### config.mk
export PLATFORM = ihp-sg13g2
export DESIGN_NAME = input_debouncer
export DESIGN_NICKNAME = d
export VERILOG_FILES = /design/src/rtl/input_debouncer.sv
export SDC_FILE = /design/constraint.sdc
export NUM_CORES = 1
export LEC_CHECK = 0
export CAP_MARGIN = 20
export CORE_UTILIZATION = 40
export CTS_BUF_LIST = sg13g2_buf_16
export CTS_CLUSTER_DIAMETER = 120
export DETAILED_ROUTE_END_ITERATION = 6
export DONT_BUFFER_PORTS = 1
export PLACE_DENSITY = 0.65
export SLEW_MARGIN = 30
export SYNTH_ARGS = -nofsm -noshare
export SYNTH_HDL_FRONTEND = slang
export SYNTH_SLANG_ARGS = --single-unit
### constraint.sdc
create_clock -name clk -period 1.6 [get_ports clk]
set_input_delay 0.32 -clock clk [delete_from_list [all_inputs] [get_ports clk]]
set_output_delay 0.32 -clock clk [all_outputs]
set_load 0.02 [all_outputs]
### src/rtl/input_debouncer.sv
// Two-channel switch debouncer: 2-flop synchronizer plus a stable-count filter per channel.
// Optional rise-pulse outputs are built when INPUT_DEBOUNCER_RISE_EN is defined.
module input_debouncer #(
    parameter int unsigned STABLE_CYCLES = 50000
) (
    input  logic clk,
    input  logic rst,
    input  logic a_raw,
    input  logic b_raw,
    output logic a_db,
    output logic b_db
`ifdef INPUT_DEBOUNCER_RISE_EN
    ,
    output logic a_rise,
    output logic b_rise
`endif
);

    localparam int unsigned      CNT_W    = $clog2(STABLE_CYCLES + 1);
    localparam logic [CNT_W-1:0] CNT_ZERO = '0;
    localparam logic [CNT_W-1:0] CNT_ONE  = CNT_W'(1);
    localparam logic [CNT_W-1:0] CNT_LAST = CNT_W'(STABLE_CYCLES - 1);

    localparam logic [0:0] ST_STABLE   = 1'b0;
    localparam logic [0:0] ST_COUNTING = 1'b1;

    logic [1:0] raw;
    logic [1:0] db;

    assign raw  = {b_raw, a_raw};
    assign a_db = db[0];
    assign b_db = db[1];

`ifdef INPUT_DEBOUNCER_RISE_EN
    logic [1:0] rise;

    assign a_rise = rise[0];
    assign b_rise = rise[1];
`endif

    // Channels share nothing; each generate instance owns its full pipeline.
    for (genvar ch = 0; ch < 2; ch++) begin : g_ch
        logic             sync1_q;
        logic             sync2_q;
        logic [0:0]       state_q;
        logic [0:0]       state_d;
        logic [CNT_W-1:0] cnt_q;
        logic [CNT_W-1:0] cnt_d;
        logic             db_q;
        logic             db_d;

        always_ff @(posedge clk or posedge rst) begin
            if (rst) begin
                sync1_q <= 1'b0;
                sync2_q <= 1'b0;
            end else begin
                sync1_q <= raw[ch];
                sync2_q <= sync1_q;
            end
        end

        always_comb begin
            state_d = state_q;
            cnt_d   = cnt_q;
            db_d    = db_q;
            case (state_q)
                ST_STABLE: begin
                    cnt_d = CNT_ZERO;
                    if (sync2_q != db_q) begin
                        state_d = ST_COUNTING;
                        cnt_d   = CNT_ONE;
                    end
                end
                ST_COUNTING: begin
                    if (sync2_q == db_q) begin
                        // Input fell back before the window closed: drop the glitch.
                        state_d = ST_STABLE;
                        cnt_d   = CNT_ZERO;
                    end else if (cnt_q == CNT_LAST) begin
                        state_d = ST_STABLE;
                        cnt_d   = CNT_ZERO;
                        db_d    = sync2_q;
                    end else begin
                        cnt_d = cnt_q + CNT_ONE;
                    end
                end
                default: begin
                    state_d = ST_STABLE;
                    cnt_d   = CNT_ZERO;
                end
            endcase
        end

        always_ff @(posedge clk or posedge rst) begin
            if (rst) begin
                state_q <= ST_STABLE;
                cnt_q   <= CNT_ZERO;
                db_q    <= 1'b0;
            end else begin
                state_q <= state_d;
                cnt_q   <= cnt_d;
                db_q    <= db_d;
            end
        end

        assign db[ch] = db_q;

`ifdef INPUT_DEBOUNCER_RISE_EN
        logic rise_q;

        // Registered alongside db so the pulse lines up with the 0->1 edge of db.
        always_ff @(posedge clk or posedge rst) begin
            if (rst) begin
                rise_q <= 1'b0;
            end else begin
                rise_q <= db_d & ~db_q;
            end
        end

        assign rise[ch] = rise_q;
`endif
    end

endmodule

==> out/metrics.cfg, run 1 <==
[floorplanning]
die_x_um=127
taps=0
die_h_um=127
io_pins=6
rows=24
core-area_um2=8320
die_area_um2=16200
initial_utilization=0.410

[clocking]
clk_pin_slew_worst_paths_ps=20
htree_levels=3
post-cts-setup-buffer-count=0
cts_sinks=40
clock_latency_ps=160
cts-root-buf=buf_16
cts-resized-gates=0
cts_tree=done
numCtsBuffers=9
ctsHoldBuffers=0
clockBufferDepth=2

[place]
hpwl_mm=3.26
port_buffers=0
globalplace.congestion=0.469
post-place-cells=188

[timing]
fin_setup_tns_ps=0
rsz0062_at_grt=false
worstMarginPinSlew_ps=349
skew_ps=1.48
slew_violations=0
drv_fanout=0
setup_viol=0
finalHoldViolCount=0
finalCriticalPeriod_ps=1210
fmax_mhz=829
period_share=0.754
slew_headroom=0.861

[power_and_ir_drop]
p_comb_frac=0.014
vdd_drop_max_mv=5.10
p_int_uw=2190
swShare=0.133
power.sequential.fraction=0.544
p_leak_uw=0.301
switchingPower_uw=335
pwr-share-clk=0.443
power.density_cell_area_nw_per_um2=657

[critical_path]
cp_max_fo=6
startpoint_type=flip-flop
end_kind=flip-flop
worstPathArrival_ps=1240
path_class=reg -> reg
crit_required_ps=1630
cp-startpoint=g_ch[0].cnt_q[0]
reg2reg_from=g_ch[0].cnt_q[0]

[synthesis]
synthTopCellsByArea=dfrbpq_1 (57%), nor2_1 (8.1%), xnor2_1 (7.2%)
netlist.area_leader.share=0.574
seq_area_frac_synth=0.574
syn_area_per_cell_um2=18.5
synth_seq_cells=40
ys_warn_count=1
postSynthCellCount=184
yosysTopAreaCell=dfrbpq_1
syn-cell-area_um2=3410
ys_types=24
syn_nets=188

[cells_and_area]
utilization=0.462
nets=203
drive_gt1_frac=0.0558
area_growth_pct=12.6
antennaDiodeCount=0
final_cells=197

[drt]
metal2Wirelength_mm=2.55
routedWlPerCell_um=23.1
postRouteAntennaNets=0
routed_wl_mm=4.55
drc_errors=0
via_count=1267
wl_metal4_um=40
drt_first_pass_iters=4
drtIter0Drc=31
top_layer=Metal4
wl_metal3_mm=1.96
via_per_inst=6.43

[grt]
grt_use_total=0.0438
grt_overflow=0
grt_antenna_before_repair=0
grt_max_degree=9
grt_pass1_vias=1331
grt_pass1_wl_mm=7.68

[job]
cap_violations=0

[worst_hold_path]
hold_path.startpoint=b_raw
hold_class=in -> reg

[outcome]
status=complete, no violations

power groups by stage:
stage               clock (uW)  sequential, uW  combinational [uW]
floorplan                    0            1380                24.3
global placement             0            1380                35.3
detailed placement           0            1380                35.2
CTS                       1130            1370                35.6
global route              1170            1370                40.0
finish                    1120            1370                34.6
path summary, 6_finish.rpt:
check / to / slack [ps] / depth (start not counted)
min reg2reg: g_ch[1].sync2_q / 190 / 0
min in group asynchronous: g_ch[0].state_q / 390 / 1
max reg2reg: g_ch[0].cnt_q[15] / 390 / 4
max: g_ch[0].cnt_q[15] / 390 / 4
min: g_ch[1].sync1_q / 190 / 0
max in group asynchronous: g_ch[0].cnt_q[1] / 760 / 3
state kept, by name, summed over array words and instances, names as in the netlist:
signal,cells
g_ch.state_q,2
a_db,1
g_ch.sync1_q,2
g_ch.cnt_q,32
g_ch.sync2_q,2
b_db,1
kinds of logic (layout without fill, tap and decap cells):
kind of cell    count (synthesis)  count (layout)  synth area share
simple gates                   93              93             0.241
xor+xnor                       30              30             0.128
compound gates                  8               8            0.0229
flops                          40              40             0.574
buf+inv                        11              24            0.0229
mux                             2               2            0.0106
through the flow:
stage	hold slack, ps	setup WS (ps)	total power (uW)	instance area (um2)
floorplan	184	376	1400	3410
finish	191	394	2520	3840
global route	171	305	2580	3840
detailed placement	189	412	1420	3430
CTS	180	393	2540	3840
global placement	186	445	1420	3430
cell usage in the layout, fill, tap and decap left out:
master / instances
nor3_1: 5
xnor2_1: 17
nor2_1: 38
xor2_1: 13
nand3_1: 11
and2_1: 3
buf_16: 9
buf_2: 1
and3_1: 2
nor4_1: 7
and4_1: 2
inv_1: 6
mux2_1: 2
a21oi_1: 3
or3_1: 1
buf_1: 8
nand4_1: 10
nand2b_1: 2
nor2b_1: 2
dfrbpq_1: 40
or4_1: 2
nand2_1: 8
a21oi_2: 1
o21ai_1: 4
Yosys cell counts:
master	count
and4_1	2
a21oi_1	3
or3_1	1
a21oi_2	1
dfrbpq_1	40
nand3_1	11
xnor2_1	17
nor3_1	5
nor4_1	7
inv_1	6
xor2_1	13
o21ai_1	4
mux2_1	2
nand4_1	10
buf_1	3
nand2b_1	2
and3_1	2
nor2b_1	2
and2_1	3
nor2_1	38
nand2_1	8
buf_2	1
or4_1	2
buf_4	1
metal layers:
| layer | vias to the layer above | track usage |
|---|---|---|
| Metal5 | - | 0 |
| Metal4 | 0 | 0 |
| Metal3 | 10 | 0.0680 |
| Metal2 | 572 | 0.113 |
| Metal1 | 685 | - |
final cells by class:
class	count	area, um2
timing repair buffer	9	67.1
multi-input combinational	133	1370
inverter	6	32.7
clock buffer	9	408
sequential	40	1960
fill	472	4480
worst max-delay path, stage by stage (launching register included):
cell and delay, ps:
dfrbpq_1 230, nand4_1 290, or4_1 310, or3_1 170, a21oi_2 60
No activity file was read; power rests on OpenSTA's default activity.
==> run 2, diff against run 1 <==
clock period = 1.26 ns   (was 1.6 ns; I/O delays follow)
==> run 2 against run 1 <==
Effect of this change: die area stayed put; clock skew grew 0.70 ps; worst hold slack lost 66 ps; first-iteration DRC count increased by 110%; setup slack lost 240 ps; largest cell class unchanged; highest routed layer unchanged.
==> out/metrics.cfg, run 2 (synthesized netlist as in run 1, its figures left out) <==
[place]
post-place-cells=193  ; +2.7%
globalplace.congestion=0.473  ; +0.83%
place_ws_ps=156  ; -256 ps
hpwl_mm=3.15  ; -3.3%
port_buffers=0  ; unchanged
dpl_cell_area_um2=3470  ; +1.0%

[drt]
drt_first_pass_iters=4  ; unchanged
postRouteAntennaNets=0  ; unchanged
drtIter0Drc=65  ; +110%
routedWlPerCell_um=21.6  ; -6.4%
routed_wl_mm=4.36  ; -4.0%
drc_errors=0  ; unchanged
via_count=1251  ; -1.3%
via_per_inst=6.19  ; -3.7%

[timing]
period_share=0.881  ; +0.127
worst_slack_ps=150  ; -244 ps
holdWs_ps=124  ; -66.4 ps
finalCriticalPeriod_ps=1110  ; -96.4 ps
fmax_mhz=901  ; +8.7%
worstMarginPinSlew_ps=284  ; -65.9 ps
slew_headroom=0.887  ; +0.0263
fin_setup_tns_ps=0  ; unchanged
setup_viol=0  ; unchanged
rsz0062_at_grt=false
finalHoldViolCount=0  ; unchanged
slew_violations=0  ; unchanged
skew_ps=2.18  ; +0.705 ps
drv_fanout=0  ; unchanged

[floorplanning]
io_pins=6  ; unchanged
core-area_um2=8320  ; unchanged
rows=24  ; unchanged
taps=0  ; unchanged
die_x_um=127  ; unchanged
die_area_um2=16200  ; unchanged
die_h_um=127  ; unchanged
initial_utilization=0.410  ; unchanged

[cells_and_area]
multiInputGateArea_um2=1370  ; unchanged
drive_gt1_frac=0.0495  ; -0.00633
nets=208  ; +2.5%
layout_commonest_cell=dfrbpq_1
top_register=g_ch.cnt_q
final_cell_mix=dfrbpq_1 (40), nor2_1 (38), xnor2_1 (17), buf_1 (14), xor2_1 (13)
stdcell_area_um2=3880  ; +0.90%
seqCellArea_um2=1960  ; unchanged
final_cells=202  ; +2.5%
antennaDiodeCount=0  ; unchanged
largest_reg_flops=32  ; unchanged
fillCellCount=482  ; +2.1%
area_growth_pct=13.6

[critical_path]
worstPathArrival_ps=1140  ; -100 ps
crit_required_ps=1290  ; -340 ps
slowest_stage=dfrbpq_1
startpoint_type=flip-flop
cp_max_fo=8  ; +2
end_kind=flip-flop
path_class=reg -> reg
crit_chain=nand4_1 -> buf_1 -> nor4_1 -> xnor2_1 -> nor2_1
max_stage_delay_ps=230  ; -80 ps

[clocking]
cts-resized-gates=0  ; unchanged
cts_tree=done
cts-root-buf=buf_16
clock_latency_ps=160  ; about the same
clk_pin_slew_worst_paths_ps=20  ; about the same
cts_sinks=40  ; unchanged
clockBufferDepth=2  ; unchanged
numCtsBuffers=9  ; unchanged
htree_levels=3  ; unchanged
ctsHoldBuffers=0  ; unchanged
post-cts-setup-buffer-count=0  ; unchanged

[power_and_ir_drop]
p_leak_uw=0.297  ; -1.0%
vdd_drop_max_mv=8.55  ; +68%
power.density_cell_area_nw_per_um2=824  ; +25%

[grt]
grt_antenna_before_repair=0  ; unchanged
grt_overflow=0  ; unchanged
grt_use_total=0.0418  ; -0.00205
grt_max_degree=9  ; unchanged
grt_pass1_wl_mm=7.34  ; -4.4%
grt_pass1_vias=1298  ; -2.5%

[outcome]
status=complete, no violations

[worst_hold_path]
hold_class=in -> reg

[job]
cap_violations=0  ; unchanged

[run 2: changes by cell type in the layout (fill, tap and decap cells not counted)]
cell / delta
buf_1: +6
buf_2: -1
[run 2: area by class of cell]
class                           instances  area share
Sequential cell                        40       0.506
Multi-Input combinational cell        133       0.354
Clock buffer                            9       0.105
Timing Repair Buffer                   14      0.0262
Inverter                                6     0.00843
[run 2: critical path, delay by kind of cell (launching register included)]
family | cells | cell delay (ps)
simple gates | 3 | 440
flops | 1 | 230
xor+xnor | 1 | 150
buf+inv | 1 | 170
[run 2: path summary, 6_finish.rpt]
path                                  start                end  slack (ps)  cells past startpoint
setup / recovery           g_ch[1].cnt_q[0]  g_ch[1].cnt_q[14]         150                      5
min in group asynchronous               rst  g_ch[0].cnt_q[11]         340                      1
max in group asynchronous               rst   g_ch[1].cnt_q[8]         630                      2
hold reg to reg             g_ch[1].sync1_q    g_ch[1].sync2_q         190                      0
hold / removal                        a_raw    g_ch[0].sync1_q         120                      0
setup reg to reg           g_ch[1].cnt_q[0]  g_ch[1].cnt_q[14]         150                      5
[run 2: where the power goes]
group	internal (uW)	switching [uW]
clock network	1030	374
logic	12.4	31.1
registers	1730	10.1
total	2780	415
[run 2: metrics by stage]
| step | utilization | power (uW) |
|---|---|---|
| detailed placement | 0.417 | 1800 |
| global placement | 0.417 | 1800 |
| CTS | 0.466 | 3220 |
| floorplan | - | 1780 |
| global route | 0.466 | 3280 |
| finish | 0.466 | 3200 |
[run 2: metal layers]
layer | up-vias | GRT usage | wire, um
Metal5 | - | 0 | 0
Metal4 | 0 | 0 | 72
Metal3 | 13 | 0.0665 | 1920
Metal2 | 543 | 0.105 | 2370
Metal1 | 695 | - | -
==> run 3, diff against run 2 <==
clock period = 1.1 ns   (was 1.26 ns; I/O delays follow)
==> run 3 against run 2 <==
Effect of this change: sequential power increased by 14%; register-to-register slack got worse by 70 ps; core utilization rose by 1.0 points; non-clock buffer count rose by 7; worst hold slack worse by 34 ps; largest power group unchanged; clock power up 16%; sequential share of layout area down 1.1 points; clock-buffer cell count unchanged; largest cell class unchanged; via count up 0.88%.
==> out/metrics.cfg, run 3 (synthesized netlist as in run 1, its figures left out) <==
[outcome]
status=complete, no violations

[floorplanning]
die_area_um2=16200  ; unchanged
die_x_um=127  ; unchanged
taps=0  ; unchanged
core-area_um2=8320  ; unchanged
initial_utilization=0.410  ; unchanged
io_pins=6  ; unchanged
rows=24  ; unchanged
die_h_um=127  ; unchanged

[power_and_ir_drop]
p_leak_uw=0.292  ; -2.0%
vdd_drop_max_mv=14.6  ; +71%
power.density_cell_area_nw_per_um2=930  ; +13%

[grt]
grt_max_degree=9  ; unchanged
grt_antenna_before_repair=0  ; unchanged
grt_pass1_vias=1324  ; +2.0%
grt_overflow=0  ; unchanged
grt_pass1_wl_mm=7.42  ; +1.1%
grt_use_total=0.0422  ; +0.000448

[cells_and_area]
layout_commonest_cell=dfrbpq_1
antennaDiodeCount=0  ; unchanged
stdcell_area_um2=3960  ; +2.2%
area_growth_pct=16.1
top_register=g_ch.cnt_q
fillCellCount=479  ; -0.62%
final_cell_mix=dfrbpq_1 (40), nor2_1 (38), buf_1 (18), xnor2_1 (17), xor2_1 (13)
largest_reg_flops=32  ; unchanged
seqCellArea_um2=1960  ; unchanged
drive_gt1_frac=0.0813  ; +0.0318
nets=215  ; +3.4%
multiInputGateArea_um2=1400  ; +1.8%
utilization=0.476  ; +0.0100

[clocking]
cts_tree=done
cts_sinks=40  ; unchanged
clockBufferDepth=2  ; unchanged
htree_levels=3  ; unchanged
cts-root-buf=buf_16
ctsHoldBuffers=0  ; unchanged
clk_pin_slew_worst_paths_ps=20  ; about the same
numCtsBuffers=9  ; unchanged
cts-resized-gates=0  ; unchanged
post-cts-setup-buffer-count=0  ; unchanged
clock_latency_ps=160  ; about the same

[drt]
drtIter0Drc=62  ; -4.6%
via_count=1262  ; +0.88%
drt_first_pass_iters=4  ; unchanged
postRouteAntennaNets=0  ; unchanged
drc_errors=0  ; unchanged
via_per_inst=6.04  ; -2.5%
routedWlPerCell_um=20.7  ; -4.1%
routed_wl_mm=4.33  ; -0.76%

[critical_path]
max_stage_delay_ps=220  ; about the same
cp-startpoint=g_ch[0].cnt_q[1]
end_kind=flip-flop
path_class=reg -> reg
r2r_end=g_ch[0].cnt_q[9]
regToRegSetupSlack_ps=80  ; -70 ps
crit_chain=and4_1 -> buf_1 -> nand4_1 -> xor2_1 -> nor2_1
slowest_stage=dfrbpq_1
reg2regPathDepth=5  ; unchanged
cp_num_buf_inv=1  ; unchanged
cp_max_fo=6  ; -2
crit_required_ps=1140  ; -150 ps
crit_family=simple AND/OR/NAND/NOR gates
startpoint_type=flip-flop
worstPathArrival_ps=1060  ; -80 ps
reg2reg_from=g_ch[0].cnt_q[1]

[worst_hold_path]
hold_class=in -> reg
hold_path.startpoint=b_raw
hold_path_end=g_ch[1].sync1_q
min_path_cells=0  ; unchanged

[timing]
drv_fanout=0  ; unchanged
rsz0062_at_grt=true
finalCriticalPeriod_ps=1020  ; -89.7 ps
slew_headroom=0.909  ; +0.0216
skew_ps=2.98  ; +0.795 ps
finalHoldViolCount=0  ; unchanged
slew_violations=0  ; unchanged
period_share=0.927  ; +0.0466
holdWs_ps=90.5  ; -34.0 ps
fmax_mhz=980  ; +8.8%
worstMarginPinSlew_ps=229  ; -54.3 ps
setup_viol=0  ; unchanged

[place]
dpl_cell_area_um2=3520  ; +1.6%
port_buffers=0  ; unchanged
globalplace.congestion=0.478  ; +1.2%
hpwl_mm=3.07  ; -2.7%

[job]
cap_violations=0  ; unchanged

-- run 3: layout make-up --
cell class | count | area share
clock buffers | 9 | 0.103
multi-input cells | 133 | 0.353
inverters | 6 | 0.00871
flip-flops and latches | 40 | 0.495
repair buffers | 21 | 0.0399
-- run 3: how the worst max path moves through the flow --
stage          cells past startpoint                 to  slack, ps
5_1_grt                            5  g_ch[1].cnt_q[12]        -10
3_3_place_gp                       4               b_db         40
2_1_floorplan                      5               b_db         40
3_5_place_dp                       4               b_db         40
4_1_cts                            4               b_db         20
6_report                           5   g_ch[0].cnt_q[9]         80
-- run 3: per-stage QoR --
step	std cells	setup slack, ps	setup TNS (ps)	total power (uW)
after floorplan	184	39.0	0	2040
after global placement	200	36.3	0	2060
after detailed placement	200	40.2	0	2060
after CTS	209	23.1	0	3700
after global routing	209	-10.7	-19.6	3760
final	209	79.8	0	3680
-- run 3: layer usage --
metal / wire length (um) / share of wire / track usage
Metal2: 2260 / 0.52 / 0.0999
Metal3: 2010 / 0.47 / 0.0721
Metal4: 55 / 0.013 / 0
Metal5: 0 / 0 / 0
-- run 3: power breakdown --
| group | switching, uW | internal (uW) |
|---|---|---|
| registers | 8.62 | 1980 |
| logic | 39.5 | 17.1 |
| clock network | 447 | 1190 |
